Note: the PDK is modified. The flow below ran on IHP SG13G2 with a modified .lib file, in which the cells' delays, pin capacitances and power were randomly rescaled. The results are therefore not those of the original IHP SG13G2. The other PDK files (.lef, .gds, wire RC) are unchanged.

**src/rtl/irq_gen_if.sv**
```systemverilog
// irq_gen_if: core interrupt handshake plus config bus for irq_gen
interface irq_gen_if;
  logic        int_vld;
  logic        int_rdy;
  logic [3:0]  irq_id;
  logic        cfg_we;
  logic [1:0]  cfg_addr;
  logic [15:0] cfg_wdata;
  logic [15:0] cfg_rdata;
  modport master (output int_vld, irq_id, cfg_rdata, input int_rdy, cfg_we, cfg_addr, cfg_wdata);
  modport slave  (input int_vld, irq_id, cfg_rdata, output int_rdy, cfg_we, cfg_addr, cfg_wdata);
endinterface

```
**src/rtl/irq_gen.sv**
```systemverilog
// irq_gen: edge-detecting interrupt initiator issuing int_vld pulses on int_rdy.
// Optional IRQ_GEN_SYNC_EN adds a 2-flop input synchronizer ahead of edge detection.
module irq_gen #(
  parameter int NSRC   = 16,
  parameter int ACK_TO = 8
) (
  input  logic            clk,
  input  logic            rst_n,
  input  logic [NSRC-1:0] src_in,
  irq_gen_if.master       bus
);
  localparam int TW = $clog2(ACK_TO);
  typedef enum logic [1:0] {S_IDLE, S_FIRE, S_WAIT, S_BUSY} state_t;
  state_t state_q, state_d;
  logic [NSRC-1:0] src_s, src_q, en_q, en_d, pol_q, pol_d, pend_q, pend_d, edge_v, req, wmask;
  logic [1:0] prime_q, prime_d;
  logic [TW-1:0] timer_q, timer_d;
  logic [3:0] irq_id_q, irq_id_d, sel;
  logic [15:0] rdata_q, rdata_d;
  logic primed, issue, repend;
`ifdef IRQ_GEN_SYNC_EN
  localparam int PRIME = 3;
  logic [NSRC-1:0] sync1_q, sync2_q;
  always_ff @(posedge clk or negedge rst_n)
    if (!rst_n) begin
      sync1_q <= '0;
      sync2_q <= '0;
    end else begin
      sync1_q <= src_in;
      sync2_q <= sync1_q;
    end
  assign src_s = sync2_q;
`else
  localparam int PRIME = 1;
  assign src_s = src_in;
`endif
  always_comb begin
    primed = prime_q == 2'(PRIME);
    prime_d = primed ? prime_q : prime_q + 2'd1;
    edge_v = primed ? (pol_q & ~src_s & src_q) | (~pol_q & src_s & ~src_q) : '0;
    req = pend_q & en_q;
    sel = '0;
    // descending scan so the lowest requesting index is the one left in sel
    for (int i = NSRC - 1; i >= 0; i--) if (req[i]) sel = 4'(i);
    wmask = bus.cfg_wdata[NSRC-1:0];
    issue = state_q == S_IDLE && bus.int_rdy && |req;
    repend = state_q == S_WAIT && bus.int_rdy && timer_q == TW'(ACK_TO - 1);
    state_d = state_q;
    timer_d = timer_q;
    irq_id_d = irq_id_q;
    case (state_q)
      S_IDLE: if (issue) begin
        state_d = S_FIRE;
        irq_id_d = sel;
      end
      S_FIRE: begin
        state_d = S_WAIT;
        timer_d = '0;
      end
      S_WAIT: if (!bus.int_rdy) state_d = S_BUSY;
              else if (repend) state_d = S_IDLE;
              else timer_d = timer_q + TW'(1);
      default: if (bus.int_rdy) state_d = S_IDLE;
    endcase
    en_d = bus.cfg_we && bus.cfg_addr == 2'd0 ? wmask : en_q;
    pol_d = bus.cfg_we && bus.cfg_addr == 2'd2 ? wmask : pol_q;
    // new edges are OR-ed in after clearing so a coincident set always wins
    pend_d = (pend_q & ~((bus.cfg_we && bus.cfg_addr == 2'd1 ? wmask : '0) |
                         (issue ? NSRC'(1) << sel : '0)))
           | edge_v | (repend ? NSRC'(1) << irq_id_q : '0);
    rdata_d = bus.cfg_addr == 2'd0 ? 16'(en_q) :
              bus.cfg_addr == 2'd1 ? 16'(pend_q) :
              bus.cfg_addr == 2'd2 ? 16'(pol_q) : '0;
  end
  always_ff @(posedge clk or negedge rst_n)
    if (!rst_n) begin
      state_q <= S_IDLE;
      src_q <= '0;
      en_q <= '0;
      pol_q <= '0;
      pend_q <= '0;
      prime_q <= '0;
      timer_q <= '0;
      irq_id_q <= '0;
      rdata_q <= '0;
    end else begin
      state_q <= state_d;
      src_q <= src_s;
      en_q <= en_d;
      pol_q <= pol_d;
      pend_q <= pend_d;
      prime_q <= prime_d;
      timer_q <= timer_d;
      irq_id_q <= irq_id_d;
      rdata_q <= rdata_d;
    end
  assign bus.int_vld = state_q == S_FIRE;
  assign bus.irq_id = irq_id_q;
  assign bus.cfg_rdata = rdata_q;
endmodule

```
**src/flat_wrapper.sv**
```systemverilog
// flat-port wrapper written by rule: the top's interface ports become plain ports
module irq_gen_flat 
#(
  parameter int NSRC   = 16,
  parameter int ACK_TO = 8
)
  (clk, rst_n, src_in, bus_int_vld, bus_irq_id, bus_cfg_rdata, bus_int_rdy, bus_cfg_we, bus_cfg_addr, bus_cfg_wdata);
  irq_gen_if bus_i ();
  input  logic clk;
  input  logic rst_n;
  input  logic [NSRC-1:0] src_in;
  output wire logic [$bits(bus_i.int_vld)-1:0] bus_int_vld;
  output wire logic [$bits(bus_i.irq_id)-1:0] bus_irq_id;
  output wire logic [$bits(bus_i.cfg_rdata)-1:0] bus_cfg_rdata;
  input wire logic [$bits(bus_i.int_rdy)-1:0] bus_int_rdy;
  input wire logic [$bits(bus_i.cfg_we)-1:0] bus_cfg_we;
  input wire logic [$bits(bus_i.cfg_addr)-1:0] bus_cfg_addr;
  input wire logic [$bits(bus_i.cfg_wdata)-1:0] bus_cfg_wdata;
  assign bus_int_vld = bus_i.int_vld;
  assign bus_irq_id = bus_i.irq_id;
  assign bus_cfg_rdata = bus_i.cfg_rdata;
  assign bus_i.int_rdy = bus_int_rdy;
  assign bus_i.cfg_we = bus_cfg_we;
  assign bus_i.cfg_addr = bus_cfg_addr;
  assign bus_i.cfg_wdata = bus_cfg_wdata;
  irq_gen #(.NSRC(NSRC), .ACK_TO(ACK_TO)) u_core (.clk(clk), .rst_n(rst_n), .src_in(src_in), .bus(bus_i));
endmodule
```
**config.mk**
```make
export PLATFORM = ihp-sg13g2
export DESIGN_NAME = irq_gen_flat
export DESIGN_NICKNAME = d
export VERILOG_FILES = /design/src/rtl/irq_gen_if.sv /design/src/rtl/irq_gen.sv /design/src/flat_wrapper.sv
export SDC_FILE = /design/constraint.sdc
export NUM_CORES = 1
export LEC_CHECK = 0
export BUFFER_PORTS_ARGS = -buffer_cell sg13g2_buf_2
export CORE_ASPECT_RATIO = 1.2
export CORE_MARGIN = 20
export CORE_UTILIZATION = 50
export CTS_CLUSTER_DIAMETER = 200
export DETAILED_ROUTE_END_ITERATION = 12
export GPL_ROUTABILITY_DRIVEN = 0
export LIB_FILES = /design/modified/sg13g2_stdcell_typ_1p20V_25C.lib
export PLACE_DENSITY = 0.74
export RECOVER_POWER = 25
export SYNTH_ARGS = -nofsm -noshare
export SYNTH_HDL_FRONTEND = slang
export SYNTH_SLANG_ARGS = --single-unit
```
**constraint.sdc**
```tcl
create_clock -name clk -period 1.6 [get_ports clk]
set_input_delay 0.32 -clock clk [delete_from_list [all_inputs] [get_ports clk]]
set_output_delay 0.32 -clock clk [all_outputs]
set_load 0.1 [all_outputs]
```
**ihp-sg13g2_excerpts/config.mk**
```make
# Excerpt of ihp-sg13g2/config.mk
# A value set with ?= is a default, which the design's own settings replace.
export DONT_USE_CELLS += \
sg13g2_lgcp_1 \
sg13g2_sighold \
sg13g2_slgcp_1 \
sg13g2_dfrbp_2
export MIN_ROUTING_LAYER    ?= Metal2
export MAX_ROUTING_LAYER    ?= Metal5
```
**ihp-sg13g2_excerpts/tech.lef**
```lef
# Excerpt of ihp-sg13g2/lef/sg13g2_tech.lef
LAYER Metal1
  TYPE ROUTING ;
  DIRECTION HORIZONTAL ;
  PITCH 0.42 ;
  WIDTH 0.16 ;
END Metal1
LAYER Metal2
  TYPE ROUTING ;
  DIRECTION VERTICAL ;
  PITCH 0.48 ;
  WIDTH 0.20 ;
END Metal2
LAYER Metal3
  TYPE ROUTING ;
  DIRECTION HORIZONTAL ;
  PITCH 0.42 ;
  WIDTH 0.20 ;
END Metal3
LAYER Metal4
  TYPE ROUTING ;
  DIRECTION VERTICAL ;
  PITCH 0.48 ;
  WIDTH 0.20 ;
END Metal4
LAYER Metal5
  TYPE ROUTING ;
  DIRECTION HORIZONTAL ;
  PITCH 0.42 ;
  WIDTH 0.20 ;
END Metal5
# Excerpt of ihp-sg13g2/lef/sg13g2_stdcell.lef
SITE CoreSite
  CLASS CORE ;
  SIZE 0.48 BY 3.78 ;
END CoreSite
```
**ihp-sg13g2_excerpts/setRC.tcl**
```tcl
# Excerpt of ihp-sg13g2/setRC.tcl
# kohm/um and pF/um, for estimates until the routed wires are extracted.
set_layer_rc -layer Metal2 -resistance 2.53519E-03 -capacitance 1.69121E-04
set_layer_rc -layer Metal3 -resistance 1.54329E-03 -capacitance 1.82832E-04
set_layer_rc -layer Metal4 -resistance 6.31424E-04 -capacitance 1.66454E-04
set_layer_rc -layer Metal5 -resistance 6.84051E-04 -capacitance 8.57431E-05
set_wire_rc -signal -resistance 2.07259E-03 -capacitance 1.73072E-04
set_wire_rc -clock -resistance 2.48603E-03 -capacitance 1.44812E-04
```
**ihp-sg13g2_excerpts/modified/cells.lib**
```liberty
/* Modified .lib (not the original IHP SG13G2 values) */
/* Excerpt of the modified library that the flow read. Cells: for some kinds of gate, the type with
   the most total area after synthesis of the first run. It also covers part of the worst setup path
   after layout of the first run. Some of that path's arcs have their delay table, with only the
   index points near the path's slews and loads. Where several tables fit an arc's edges, the
   slowest sets its delay; tables that set no delay on this path are left out. Further tables are
   examples, with their first few index points only. Everything else is left out. */
/* /design/modified/sg13g2_stdcell_typ_1p20V_25C.lib (modified) */
library (sg13g2_stdcell_typ_1p20V_25C) {
  delay_model : table_lookup;
  capacitive_load_unit (1,pf);
  leakage_power_unit : "1pW";
  time_unit : "1ns";
  voltage_unit : "1V";
  nom_voltage : 1.2;
  power_lut_template (POWER_7x7ds1) {
    variable_1 : input_transition_time;
    variable_2 : total_output_net_capacitance;
  }
  lu_table_template (TIMING_DELAY_7x7ds1) {
    variable_1 : input_net_transition;
    variable_2 : total_output_net_capacitance;
  }
  power_lut_template (passive_POWER_7x1ds1) {
    variable_1 : input_transition_time;
  }
  cell (sg13g2_a221oi_1) {
    area : 14.5152;
    pin (Y) {
      direction : "output";
      function : "!((A1*A2)+(B1*B2)+C1)";
      timing () {
        related_pin : "C1";
        timing_sense : negative_unate;
        timing_type : combinational;
        when : "(!A1 * !A2 * B1 * !B2)";
        cell_rise (TIMING_DELAY_7x7ds1) {
          index_1 ("0.0186, 0.0966");
          index_2 ("0.001, 0.0234");
          values ( \
            "0.0559686, 0.209654", \
            "0.0820947, 0.239366" \
          );
        }
      }
    }
    pin (A1) {
      direction : "input";
      capacitance : 0.00314454;
    }
    pin (A2) {
      direction : "input";
      capacitance : 0.00318262;
    }
    pin (B1) {
      direction : "input";
      capacitance : 0.0031;
    }
    pin (B2) {
      direction : "input";
      capacitance : 0.00320183;
    }
    pin (C1) {
      direction : "input";
      capacitance : 0.00302725;
    }
  }
  cell (sg13g2_a22oi_1) {
    area : 10.8486;
    cell_leakage_power : 76.3758;
    pin (Y) {
      direction : "output";
      function : "!((A1*A2)+(B1*B2))";
    }
    pin (A1) {
      direction : "input";
      capacitance : 0.00328983;
    }
    pin (A2) {
      direction : "input";
      capacitance : 0.00328143;
    }
    pin (B1) {
      direction : "input";
      capacitance : 0.00322014;
    }
    pin (B2) {
      direction : "input";
      capacitance : 0.00319631;
    }
  }
  cell (sg13g2_and2_1) {
    area : 9.072;
    cell_leakage_power : 123.849;
    pin (X) {
      direction : "output";
      function : "(A*B)";
      timing () {
        related_pin : "A";
        timing_sense : positive_unate;
        timing_type : combinational;
        cell_rise (TIMING_DELAY_7x7ds1) {
          index_1 ("0.0186, 0.0966, 0.174");
          index_2 ("0.001, 0.0234");
          values ( \
            "0.0623196, 0.126977", \
            "0.092578, 0.15815", \
            "0.112434, 0.178783" \
          );
        }
      }
    }
    pin (A) {
      direction : "input";
      capacitance : 0.00361044;
    }
    pin (B) {
      direction : "input";
      capacitance : 0.00360129;
    }
  }
  cell (sg13g2_buf_1) {
    area : 7.2576;
    cell_leakage_power : 124.658;
    pin (X) {
      direction : "output";
      function : "A";
      timing () {
        related_pin : "A";
        timing_sense : positive_unate;
        timing_type : combinational;
        cell_fall (TIMING_DELAY_7x7ds1) {
          index_1 ("0.0186, 0.0966");
          index_2 ("0.001, 0.0234, 0.039, 0.0648");
          values ( \
            "0.0400507, 0.0819972, 0.108508, 0.152128", \
            "0.0649658, 0.108023, 0.134585, 0.178239" \
          );
        }
      }
    }
    pin (A) {
      direction : "input";
      capacitance : 0.00319138;
    }
  }
  cell (sg13g2_dfrbpq_1) {
    area : 48.9888;
    cell_leakage_power : 525.831;
    pin (Q) {
      direction : "output";
      function : "IQ";
      timing () {
        related_pin : "CLK";
        timing_sense : non_unate;
        timing_type : rising_edge;
        cell_fall (TIMING_DELAY_7x7ds1) {
          index_1 ("0.0186, 0.0966");
          index_2 ("0.0234, 0.039, 0.0648");
          values ( \
            "0.24885, 0.29004, 0.358022", \
            "0.293755, 0.335108, 0.403054" \
          );
        }
      }
    }
    pin (CLK) {
      direction : "input";
      capacitance : 0.00371137;
      internal_power () {
        rise_power (passive_POWER_7x1ds1) {
          index_1 ("0.0186, 0.0966, 0.174");
          values ( \
            "0.00729089, 0.00703593, 0.00705335" \
          );
        }
      }
    }
    pin (D) {
      direction : "input";
      capacitance : 0.00190229;
    }
    pin (RESET_B) {
      direction : "input";
      capacitance : 0.00681612;
    }
    ff (IQ,IQN) {
      clear : "RESET_B'";
      clocked_on : "CLK";
      next_state : "D";
    }
  }
  cell (sg13g2_inv_1) {
    area : 5.4432;
    cell_leakage_power : 73.7137;
    pin (Y) {
      direction : "output";
      function : "!(A)";
    }
    pin (A) {
      direction : "input";
      capacitance : 0.00326889;
    }
  }
  cell (sg13g2_inv_2) {
    area : 7.2576;
    pin (Y) {
      direction : "output";
      function : "!(A)";
      timing () {
        related_pin : "A";
        timing_sense : negative_unate;
        timing_type : combinational;
        cell_fall (TIMING_DELAY_7x7ds1) {
          index_1 ("0.0966, 0.174, 0.3294");
          index_2 ("0.001, 0.0468");
          values ( \
            "0.0314807, 0.107869", \
            "0.0395252, 0.139095", \
            "0.0496182, 0.185726" \
          );
        }
      }
    }
    pin (A) {
      direction : "input";
      capacitance : 0.00646936;
    }
  }
  cell (sg13g2_mux2_1) {
    area : 18.144;
    cell_leakage_power : 236.485;
    pin (X) {
      direction : "output";
      function : "(!S*A0)+(S*A1)";
      timing () {
        related_pin : "A0";
        timing_sense : positive_unate;
        timing_type : combinational;
        cell_rise (TIMING_DELAY_7x7ds1) {
          index_1 ("0.0186, 0.0966, 0.174");
          index_2 ("0.001, 0.0234");
          values ( \
            "0.0762072, 0.144328", \
            "0.110464, 0.178905", \
            "0.133775, 0.203078" \
          );
        }
      }
    }
    pin (A0) {
      direction : "input";
      capacitance : 0.00311422;
    }
    pin (A1) {
      direction : "input";
      capacitance : 0.00323076;
    }
    pin (S) {
      direction : "input";
      capacitance : 0.00565635;
    }
  }
  cell (sg13g2_nand2_1) {
    area : 7.2576;
    cell_leakage_power : 47.1224;
    pin (Y) {
      direction : "output";
      function : "!(A*B)";
      internal_power () {
        related_pin : "B";
        rise_power (POWER_7x7ds1) {
          index_1 ("0.0186, 0.0966");
          index_2 ("0.001, 0.0234, 0.039");
          values ( \
            "0.00189897, 0.0020426, 0.00201857", \
            "0.00175046, 0.00191008, 0.00191514" \
          );
        }
      }
    }
    pin (A) {
      direction : "input";
      capacitance : 0.00435775;
    }
    pin (B) {
      direction : "input";
      capacitance : 0.00449696;
    }
  }
  cell (sg13g2_nand4_1) {
    area : 10.8864;
    pin (Y) {
      direction : "output";
      function : "!(A*B*C*D)";
      timing () {
        related_pin : "B";
        timing_sense : negative_unate;
        timing_type : combinational;
        cell_fall (TIMING_DELAY_7x7ds1) {
          index_1 ("0.0966, 0.174, 0.3294");
          index_2 ("0.001, 0.0234, 0.039");
          values ( \
            "0.0728284, 0.210919, 0.303119", \
            "0.086652, 0.233696, 0.326575", \
            "0.106626, 0.275121, 0.371876" \
          );
        }
      }
    }
    pin (A) {
      direction : "input";
      capacitance : 0.00433526;
    }
    pin (B) {
      direction : "input";
      capacitance : 0.00454561;
    }
    pin (C) {
      direction : "input";
      capacitance : 0.0045739;
    }
    pin (D) {
      direction : "input";
      capacitance : 0.004529;
    }
  }
  cell (sg13g2_nor2b_1) {
    area : 9.072;
    cell_leakage_power : 140.679;
    pin (Y) {
      direction : "output";
      function : "!(A+!B_N)";
    }
    pin (A) {
      direction : "input";
      capacitance : 0.00423905;
    }
    pin (B_N) {
      direction : "input";
      capacitance : 0.0032856;
    }
  }
  cell (sg13g2_nor4_2) {
    area : 21.7728;
    pin (Y) {
      direction : "output";
      function : "!(A+B+C+D)";
      timing () {
        related_pin : "D";
        timing_sense : negative_unate;
        timing_type : combinational;
        cell_rise (TIMING_DELAY_7x7ds1) {
          index_1 ("0.0186, 0.0966");
          index_2 ("0.001, 0.0468, 0.078");
          values ( \
            "0.0660019, 0.360309, 0.556103", \
            "0.0917294, 0.387463, 0.584013" \
          );
        }
      }
    }
    pin (A) {
      direction : "input";
      capacitance : 0.00835038;
    }
    pin (B) {
      direction : "input";
      capacitance : 0.00828988;
    }
    pin (C) {
      direction : "input";
      capacitance : 0.00822449;
    }
    pin (D) {
      direction : "input";
      capacitance : 0.00802426;
    }
  }
  cell (sg13g2_o21ai_1) {
    area : 9.072;
    cell_leakage_power : 150.702;
    pin (Y) {
      direction : "output";
      function : "!((A1+A2)*B1)";
      timing () {
        related_pin : "A2";
        timing_sense : negative_unate;
        timing_type : combinational;
        cell_fall (TIMING_DELAY_7x7ds1) {
          index_1 ("0.0966, 0.174");
          index_2 ("0.001, 0.0234, 0.039");
          values ( \
            "0.0481755, 0.129931, 0.179993", \
            "0.0579589, 0.152192, 0.204627" \
          );
        }
      }
      internal_power () {
        related_pin : "B1";
        rise_power (POWER_7x7ds1) {
          index_1 ("0.0186, 0.0966");
          index_2 ("0.001, 0.0234, 0.039");
          values ( \
            "0.0014327, 0.00186716, 0.00186071", \
            "0.00130295, 0.00166749, 0.00170045" \
          );
        }
      }
    }
    pin (A1) {
      direction : "input";
      capacitance : 0.00502361;
    }
    pin (A2) {
      direction : "input";
      capacitance : 0.00497749;
    }
    pin (B1) {
      direction : "input";
      capacitance : 0.00478235;
    }
  }
  cell (sg13g2_or2_1) {
    area : 9.072;
    cell_leakage_power : 102.257;
    pin (X) {
      direction : "output";
      function : "(A+B)";
      timing () {
        related_pin : "A";
        timing_sense : positive_unate;
        timing_type : combinational;
        cell_rise (TIMING_DELAY_7x7ds1) {
          index_1 ("0.0186, 0.0966, 0.174");
          index_2 ("0.001, 0.0234");
          values ( \
            "0.049039, 0.106437", \
            "0.0813714, 0.139224", \
            "0.102222, 0.160832" \
          );
        }
      }
    }
    pin (A) {
      direction : "input";
      capacitance : 0.00264156;
    }
    pin (B) {
      direction : "input";
      capacitance : 0.00245792;
    }
  }
}
```
Results with the modified .lib:
The excerpt's cells in the synthesized netlist of the first run
Instances and area
  dfrbpq_1: count 91, total area 4458.0 µm²
  o21ai_1: count 82, total area 743.9 µm²
  nand2_1: count 57, total area 413.7 µm²
  a22oi_1: count 32, total area 347.2 µm²
  mux2_1: count 18, total area 326.6 µm²
  nor2b_1: count 22, total area 199.6 µm²
  inv_1: count 22, total area 119.8 µm²
  and2_1: count 13, total area 117.9 µm²
  a221oi_1: count 7, total area 101.6 µm²
  buf_1: count 14, total area 101.6 µm²
  nor4_2: count 2, total area 43.5 µm²
  nand4_1: count 2, total area 21.8 µm²
  or2_1: count 1, total area 9.1 µm²
  inv_2: count 1, total area 7.3 µm²
  other types (15): count 94, total area 987.0 µm²
  all cells: count 458, total area 7998.5 µm²

Cell delays on the worst setup path of the routed design of the first run
With extracted wires. A load is pins plus wire; the timer also models wire resistance, so a delay can differ from the table's value at that load.
Launch
  kind: register -> register
  clock arrival at the launching flip-flop: 0.2891 ns
Arcs
  dfrbpq_1: arc CLK to Q, edges rise to fall, input wire delay 0.0000 ns, slew at the input 0.0292 ns, fanout 5, load 0.0255 pF, cell delay 0.2603 ns, arrival at the output 0.5493 ns
  a22oi_1: arc B1 to Y, edges fall to rise, input wire delay 0.0003 ns, slew at the input 0.0998 ns, fanout 5, load 0.0317 pF, cell delay 0.2523 ns, arrival at the output 0.8019 ns
  nand4_1: arc B to Y, edges rise to fall, input wire delay 0.0006 ns, slew at the input 0.2689 ns, fanout 1, load 0.0048 pF, cell delay 0.1260 ns, arrival at the output 0.9285 ns
  buf_1: arc A to X, edges fall to fall, input wire delay 0.0000 ns, slew at the input 0.0883 ns, fanout 4, load 0.0298 pF, cell delay 0.1160 ns, arrival at the output 1.0446 ns
  nor4_2: arc D to Y, edges fall to rise, input wire delay 0.0002 ns, slew at the input 0.0746 ns, fanout 3, load 0.0219 pF, cell delay 0.2192 ns, arrival at the output 1.2639 ns
  inv_2: arc A to Y, edges rise to fall, input wire delay 0.0005 ns, slew at the input 0.2553 ns, fanout 2, load 0.0149 pF, cell delay 0.0806 ns, arrival at the output 1.3450 ns
  a221oi_1: arc C1 to Y, edges fall to rise, input wire delay 0.0001 ns, slew at the input 0.0594 ns, fanout 1, load 0.0070 pF, cell delay 0.1114 ns, arrival at the output 1.4565 ns
  o21ai_1: arc A2 to Y, edges rise to fall, input wire delay 0.0001 ns, slew at the input 0.1456 ns, fanout 1, load 0.0064 pF, cell delay 0.0760 ns, arrival at the output 1.5326 ns
At the end point
  data arrival time: 1.5326 ns
  data required time: 1.7500 ns
  setup slack: 0.2174 ns

Results with the modified .lib:
==> flow_summary.toml, run 1 <==
[worst_setup_path]
cp-startpoint = "u_core.pend_q[2]$_DFF_PN0_"
end_kind = "flop"
rr_worst_depth = 7
rrSetupSlack_ns = 0.22
critical_path.max_stage_delay_ns = 0.26
start_kind = "flop"
regToRegEndpoint = "u_core.pend_q[12]$_DFF_PN0_"
cp.required_ns = 1.75
slowest_stage = "dfrbpq_1"
worstPathArrival_ns = 1.53
path_max_fanout = 5
r2r_start = "u_core.pend_q[2]$_DFF_PN0_"
path_cells = "a22oi_1, nand4_1, buf_1, nor4_2, inv_2, a221oi_1, o21ai_1"
crit_type = "flop to flop"
crit_path_end = "u_core.pend_q[12]$_DFF_PN0_"

[power_and_ir_drop]
peakVddDrop_mv = 10.4
p_leak_nw = 467
p_total_mw = 5.63
power_density_mw_per_mm2 = 619

[synthesis]
synthesis.nets = 496
yosys.area_share.simple_pct = 18.5
postSynthCellCount = 458
synth_comb_area_leader = "simple AND/OR/NAND/NOR gates"
synth_mux_area_share_pct = 4.33
yosysUniqueCellTypes = 29
ys_seq_elements = 91
synth_seq_area_share_pct = 55.7
synth_area_per_cell_um2 = 17.5
synth_area_mm2 = 0.00800
synth_compound_area_share_pct = 17.7
yosysWarnings = 1
synth_xor_area_share_pct = 0

[drt]
drt-total-wl_mm = 15.9
wl_per_cell_um = 28.2
route.layer.metal2.wl_mm = 8.22
via_count = 3797
vias_per_cell = 6.74
ant_nets = 0
drt_iter0_drc = 263
first_pass_iters = 4
drcViolationCount = 0
metal4_length_um = 753
wl_metal3_mm = 6.89

[global_routing]
antenna_found_initial = 0
grt_pass1_wl_mm = 25.2
grtUsageTotal_pct = 8.12
overflow = 0
first_global_vias = 3903
grt_max_degree = 17

[floorplan]
io_pins = 59
row_count = 35
coreArea_mm2 = 0.0152
die_x_um = 155
die-area_mm2 = 0.0278
start_util_pct = 52.5
nWellTaps = 0
die_h_um = 179

[clock_network]
clockBufferDepth = 2
cts_setup_buffers = 0
cts_hold_buf = 0
cts-resized-gates = 0
ctsRootBufferMaster = "buf_4"
insertion_delay_ns = 0.30
htreeDepth = 4
cts.clk_slew.worst_paths_ns = 0.03
cts_inserted_buffers = 17
clkSinkCount = 91
cts_tree = "built"

[layout]
syn2layout_area_growth_pct = 13.7
drive_above_1_share_pct = 12.8
nets = 598
antenna_cells = 0

[min_path]
min_path_type = "input pin to flop"
min_path_cells = 1

[timing]
worst_slack_ns = 0.217
finalCritPeriodShare_pct = 86.4
setup_violations = 0
tns_ns = 0
drv_fanout = 1
worstMarginPinSlew_ns = 0.315
rsz0062_at_grt = "false"
finalMaxSlewViolations = 0
fmax_ghz = 0.723
post-route-min-period_ns = 1.38
fin_skew_ns = 0.0129
whs_ns = 0.125
hold_viol_final = 0
slew_headroom_pct = 87.4

[placed_design]
place_hpwl_mm = 12.6
portBuffers = 58
dp_slack_ns = 0.253

[job]
max_cap_violations = 0

[status]
outcome = "complete, but fails checks"
violations = "max-fanout violations"
cell usage in the layout (no fill, tap or decap), drive strengths merged, types with 5 or more instances in the layout:
cell type,count
a221oi,7
buf,126
and3,5
inv,23
and2,13
nor2b,22
a21oi,22
nand2b,20
nor2,8
dfrbpq,91
nand3b,17
nor3,6
o21ai,82
nand2,57
a22oi,32
mux2,19
critical path: cells and delay by family (launching register included):
family	cells	cell delay [ns]
flip-flops	1	0.26
buffers and inverters	2	0.20
AO/OA/AOI/OAI	3	0.44
AND/OR/NAND/NOR	2	0.35
report_power, final:
group	internal, mW	switching, mW
logic	0.362	1.14
clock network	0.766	0.693
registers	2.36	0.319
total	3.48	2.15
layer usage:
metal / part of all wire (%) / vias to the layer above / global-route usage (%)
Metal5: 0.17 / - / 0
Metal4: 4.7 / 6 / 0.218
Metal3: 43 / 139 / 12.3
Metal2: 52 / 1750 / 21.1
Metal1: - / 1902 / -
per-stage QoR:
step | cells | instance area [µm²] | util, %
2_1_floorplan | 458 | 8000 | -
3_3_place_gp | 541 | 8690 | 57.0
3_5_place_dp | 541 | 8690 | 57.0
4_1_cts | 563 | 9130 | 59.9
5_1_grt | 563 | 9100 | 59.7
6_report | 563 | 9100 | 59.7
worst min-delay path by stage:
stage / from / to / slack [ns]
after floorplan: u_core.prime_q[0]$_DFFE_PN0N_ / u_core.prime_q[0]$_DFFE_PN0N_ / 0.30
after global placement: u_core.prime_q[0]$_DFFE_PN0N_ / u_core.prime_q[0]$_DFFE_PN0N_ / 0.31
after detailed placement: u_core.prime_q[0]$_DFFE_PN0N_ / u_core.prime_q[0]$_DFFE_PN0N_ / 0.33
after CTS: src_in[9] / u_core.src_q[9]$_DFF_PN0_ / 0.1
after global routing: src_in[12] / u_core.src_q[12]$_DFF_PN0_ / 0.09
final: src_in[9] / u_core.src_q[9]$_DFF_PN0_ / 0.13
layout make-up:
cell class	count	area (µm²)
clock buffers	22	437
fillers	803	6140
inverters	23	127
multi-input cells	323	3240
flip-flops and latches	91	4460
repair buffers	104	831
synthesized netlist by cell type:
cell	n	area share [%]
nand2b_1	20	2.3
buf_2	6	0.68
nand4_1	2	0.27
a21o_1	2	0.32
nand2_1	57	5.2
nor2_1	6	0.54
a22oi_1	32	4.3
buf_1	14	1.3
and4_1	4	0.73
inv_1	22	1.5
nor3_2	2	0.41
mux2_1	18	4.1
and2_1	13	1.5
and3_1	5	0.79
nor4_1	1	0.14
o21ai_1	82	9.3
a221oi_1	7	1.3
nor4_2	2	0.54
nand3b_1	17	2.7
buf_4	1	0.18
or2_1	1	0.11
inv_2	1	0.091
a21oi_1	22	2.5
mux2_2	1	0.25
nor2_2	2	0.27
nand3_1	1	0.11
nor2b_1	22	2.5
nor3_1	4	0.45
dfrbpq_1	91	56
registers in the layout (all words and copies together) (netlist names):
signal / cells
u_core.bus.cfg_rdata: 16
u_core.en_q: 16
u_core.pend_q: 16
u_core.pol_q: 16
u_core.src_q: 16
u_core.bus.irq_id: 4
u_core.timer_q: 3
u_core.prime_q: 2
u_core.state_q: 2
logic make-up after synthesis:
kind of cell | Yosys count
flops | 91
buf+inv | 44
mux | 19
simple gates | 159
compound gates | 145
Note: power is estimated with default switching activity, not from simulation.
==> inputs of run 2 (changes only) <==
==> constraint.sdc (replaced) <==
create_clock -name clk -period 1.6 [get_ports clk]
set_input_delay 0.16 -clock clk [delete_from_list [all_inputs] [get_ports clk]]
set_output_delay 0.16 -clock clk [all_outputs]
set_load 0.1 [all_outputs]
Results with the modified .lib:
==> run 2 against run 1 <==
The run still ends with max-fanout violations unresolved. Combinational power barely moved. Cell area rose by 2.9%. Wire length rose by 2.3%. Setup slack improved by 0.029 ns. Fmax rose by 2.1%. Critical path depth did not move. Clock power barely moved. Clock skew fell by 0.0097 ns. Non-clock buffer count rose by 16. Critical endpoint is now u_core.pend_q[15]$_DFF_PN0_.
==> flow_summary.toml, run 2 (synthesized netlist as in run 1, its figures left out) <==
[clock_network]
cts_setup_buffers = 0
clockBufferDepth = 2
ctsRootBufferMaster = "buf_4"
cts-resized-gates = 0
insertion_delay_ns = 0.29
cts_inserted_buffers = 17
cts_tree = "built"
htreeDepth = 4
cts.clk_slew.worst_paths_ns = 0.03
clkSinkCount = 91

[global_routing]
grtUsageTotal_pct = 8.16
grt_pass1_wl_mm = 25.4
overflow = 0
first_global_vias = 3893
antenna_found_initial = 0
grt_max_degree = 17

[status]
outcome = "complete, but fails checks"
violations = "max-fanout violations"

[power_and_ir_drop]
p_total_mw = 5.67
p_leak_nw = 451
peakVddDrop_mv = 8.84
power_density_mw_per_mm2 = 606

[layout]
syn2layout_area_growth_pct = 17.0
drive_above_1_share_pct = 12.3
final_area_mm2 = 0.00936
final_util_pct = 61.4
antenna_cells = 0
layout_common_cells = "dfrbpq_1, o21ai_1, buf_1, nand2_1, buf_2"
nets = 614
final_common_cell = "dfrbpq_1"

[worst_setup_path]
path_buf_inv = 1
rr_worst_depth = 7
start_kind = "flop"
critical_path.max_stage_delay_ns = 0.27
regToRegEndpoint = "u_core.pend_q[15]$_DFF_PN0_"
slowest_stage = "dfrbpq_1"
worstPathArrival_ns = 1.50
rrSetupSlack_ns = 0.25
cp.required_ns = 1.75
crit_type = "flop to flop"
crit_top_cell = "and4_1"
path_max_fanout = 8
path_cells = "and2_1, a22oi_1, and4_1, a221oi_1, buf_1, and4_1, o21ai_1"
path_delay_family = "simple AND/OR/NAND/NOR gates"
end_kind = "flop"
r2r_start = "u_core.pend_q[3]$_DFF_PN0_"

[floorplan]
die_x_um = 155
die-area_mm2 = 0.0278
start_util_pct = 52.5
nWellTaps = 0
io_pins = 59
row_count = 35
coreArea_mm2 = 0.0152
die_h_um = 179

[timing]
fin_skew_ns = 0.00322
drv_fanout = 1
hold_viol_final = 0
post-route-min-period_ns = 1.35
tns_ns = 0
finalCritPeriodShare_pct = 84.6
whs_ns = 0.0537
fmax_ghz = 0.739
finalMaxSlewViolations = 0
slew_headroom_pct = 87.1
setup_violations = 0
worstMarginPinSlew_ns = 0.323
rsz0062_at_grt = "false"

[drt]
ant_nets = 0
highest_layer = "Metal5"
wl_metal3_mm = 6.95
drcViolationCount = 0
vias_per_cell = 6.69
via_count = 3874
drt_iter0_drc = 224
first_pass_iters = 4
route.layer.metal2.wl_mm = 8.49
wl_per_cell_um = 28.1
metal4_length_um = 789
drt-total-wl_mm = 16.3

[min_path]
min_from = "bus_int_rdy"
min_path_cells = 2
holdPathEnd = "u_core.state_q[0]$_DFFE_PN0P_"
min_path_type = "input pin to flop"

[placed_design]
portBuffers = 58
place_area_mm2 = 0.00869
place_hpwl_mm = 12.5

[job]
max_cap_violations = 0
run 2: worst max-delay path by stage:
stage,startpoint,depth (start not counted),to
floorplan,u_core.state_q[0]$_DFFE_PN0P_,2,u_core.state_q[1]$_DFFE_PN0P_
global placement,u_core.pend_q[2]$_DFF_PN0_,6,u_core.pend_q[15]$_DFF_PN0_
detailed placement,u_core.pend_q[3]$_DFF_PN0_,7,u_core.pend_q[15]$_DFF_PN0_
CTS,u_core.pend_q[3]$_DFF_PN0_,7,u_core.pend_q[15]$_DFF_PN0_
global route,u_core.pend_q[10]$_DFF_PN0_,7,u_core.pend_q[10]$_DFF_PN0_
finish,u_core.pend_q[3]$_DFF_PN0_,7,u_core.pend_q[15]$_DFF_PN0_
run 2: routing by layer:
layer | up-vias | track usage [%]
Metal5 | - | 0
Metal4 | 4 | 0.0503
Metal3 | 141 | 12.3
Metal2 | 1792 | 21.5
Metal1 | 1937 | -
run 2: power breakdown:
part / internal [mW] / total [mW] / switching, mW
clock network: 0.766 / 1.48 / 0.709
logic: 0.381 / 1.53 / 1.14
registers: 2.36 / 2.67 / 0.315
run 2: per-stage QoR:
stage | cells | worst slack (ns)
2_1_floorplan | 458 | 0.227
3_3_place_gp | 541 | 0.325
3_5_place_dp | 541 | 0.280
4_1_cts | 579 | 0.263
5_1_grt | 579 | 0.175
6_report | 579 | 0.246
run 2: repair_timing:
action | CTS | global route
endpoints found under the setup margin | 0 | 0
hold endpoints to repair | 16 | 0
hold buffers | 16 | 0
run 2: cell type report:
type | instances | area [µm²]
sequential | 91 | 4460
fill | 806 | 5880
multi-input combinational | 323 | 3240
clock buffer | 22 | 437
timing repair buffer | 120 | 1090
inverter | 23 | 127
==> inputs of run 3 (changes only) <==
==> constraint.sdc (replaced) <==
create_clock -name clk -period 1.4 [get_ports clk]
set_input_delay 0.14 -clock clk [delete_from_list [all_inputs] [get_ports clk]]
set_output_delay 0.14 -clock clk [all_outputs]
set_load 0.1 [all_outputs]
Results with the modified .lib:
==> run 3 against run 2 <==
Critical path depth stayed put. Utilization rose by 0.32 points. Combinational power grew 15%. Wire length barely moved. First-iteration DRC count decreased by 2.2%. Sequential share of layout area shrank 0.25 points. Highest routed layer unchanged. Clock skew is 0.00075 ns lower. The run still ends with max-fanout violations unresolved. Fmax increased by 1.9%.
==> flow_summary.toml, run 3 (synthesized netlist as in run 1, its figures left out) <==
[status]
outcome = "complete, but fails checks"
violations = "max-fanout violations"

[timing]
fin_skew_ns = 0.00247
worstMarginPinSlew_ns = 0.327
hold_viol_final = 0
rsz0062_at_grt = "true"
tns_ns = 0
whs_ns = 0.0236
setup_violations = 0
finalCritPeriodShare_pct = 94.9
fmax_ghz = 0.753
slew_headroom_pct = 87.0
drv_fanout = 1
post-route-min-period_ns = 1.33
finalMaxSlewViolations = 0

[power_and_ir_drop]
p_comb_share_pct = 27.1
p_leak_nw = 457
power_density_mw_per_mm2 = 691
swShare_pct = 38.2
power_frac_seq_pct = 47.2
power_switching_mw = 2.48
clockPowerShare_pct = 25.7
peakVddDrop_mv = 13.9
p_int_mw = 4.02

[worst_setup_path]
crit_type = "flop to flop"
end_kind = "flop"
critical_path.max_stage_delay_ns = 0.28
start_kind = "flop"
worstPathArrival_ns = 1.48
crit_top_cell = "o21ai_1"
cp.required_ns = 1.55
path_cells = "a22oi_1, and2_1, a221oi_1, o21ai_1, buf_2, nor3_1, o21ai_1"
slowest_stage = "dfrbpq_1"
path_max_fanout = 7

[layout]
final_area_mm2 = 0.00941
layoutNonFillerInstCount = 585
nets = 620
final_common_cell = "dfrbpq_1"
drive_above_1_share_pct = 12.6
fill_cells = 770
multi_input_area_mm2 = 0.00324
syn2layout_area_growth_pct = 17.6
antenna_cells = 0
final_util_pct = 61.7
regArea_mm2 = 0.00446
layout_common_cells = "dfrbpq_1, o21ai_1, buf_1, nand2_1, buf_2"

[drt]
drcViolationCount = 0
ant_nets = 0
via_count = 3858
drt_iter0_drc = 219
first_pass_iters = 4
vias_per_cell = 6.59
drt-total-wl_mm = 16.3
wl_per_cell_um = 27.8

[floorplan]
row_count = 35
nWellTaps = 0
io_pins = 59
die-area_mm2 = 0.0278
die_h_um = 179
coreArea_mm2 = 0.0152
die_x_um = 155
start_util_pct = 52.5

[placed_design]
place_hpwl_mm = 12.6
place_area_mm2 = 0.00872
portBuffers = 58
dp_cells = 545

[clock_network]
cts_tree = "built"
ctsRootBufferMaster = "buf_4"
clockBufferDepth = 2
insertion_delay_ns = 0.29
htreeDepth = 4
cts_inserted_buffers = 17
clkSinkCount = 91
cts.clk_slew.worst_paths_ns = 0.03

[global_routing]
grt_max_degree = 17
grtUsageTotal_pct = 8.14
grt_pass1_wl_mm = 25.2
antenna_found_initial = 0
overflow = 0
first_global_vias = 3805

[job]
max_cap_violations = 0

[min_path]
min_path_type = "input pin to flop"
[run 3: final timing paths]
kind / endpoint / from / cells past startpoint / slack, ns
max in group asynchronous: u_core.src_q[2]$_DFF_PN0_ / rst_n / 3 / 0.74
hold / removal: u_core.state_q[0]$_DFFE_PN0P_ / bus_int_rdy / 2 / 0.02
hold reg to reg: u_core.prime_q[0]$_DFFE_PN0N_ / u_core.prime_q[0]$_DFFE_PN0N_ / 1 / 0.32
setup / recovery: u_core.pend_q[10]$_DFF_PN0_ / u_core.pend_q[7]$_DFF_PN0_ / 7 / 0.07
min in group asynchronous: u_core.src_q[8]$_DFF_PN0_ / rst_n / 1 / 0.19
setup reg to reg: u_core.pend_q[10]$_DFF_PN0_ / u_core.pend_q[7]$_DFF_PN0_ / 7 / 0.07
[run 3: stage by stage]
step                setup slack (ns)  power, mW
CTS                           0.0422       6.49
detailed placement            0.0531       4.77
floorplan                     0.0271       4.26
global route                -0.00199       6.79
global placement               0.106       4.73
finish                        0.0719       6.50
[run 3: final cells by class]
class / instances / share of cell area [%]
sequential: 91 / 47.4
timing repair buffer: 126 / 12.1
multi-input combinational: 323 / 34.5
inverter: 23 / 1.35
clock buffer: 22 / 4.65
[run 3: critical path, delay by kind of cell, from the launching register on]
kind	cells	cell delay, ns
AO/OA/AOI/OAI	4	0.54
flip-flops	1	0.28
AND/OR/NAND/NOR	2	0.27
buffers and inverters	1	0.10
[run 3: layer usage]
metal / vias up / GRT usage, % / wire length [µm]
Metal1: 1949 / - / -
Metal5: - / 0 / 5
Metal3: 129 / 12.2 / 6940
Metal4: 2 / 0.101 / 628
Metal2: 1778 / 21.4 / 8690
[run 3: power by group through the flow]
stage	Sequential, mW	Combinational (mW)	Clock [mW]
after floorplan	3.42	0.840	0
after global placement	3.05	1.69	0
after detailed placement	3.07	1.70	0
after CTS	3.06	1.74	1.69
after global routing	3.11	1.89	1.79
final	3.07	1.76	1.67
[run 3: repair_timing]
item	4_1_cts	5_1_grt
gates resized for setup	0	1
endpoints found under the setup margin	0	7
hold endpoints to repair	16	0
setup buffers	0	2
hold buffers	16	0
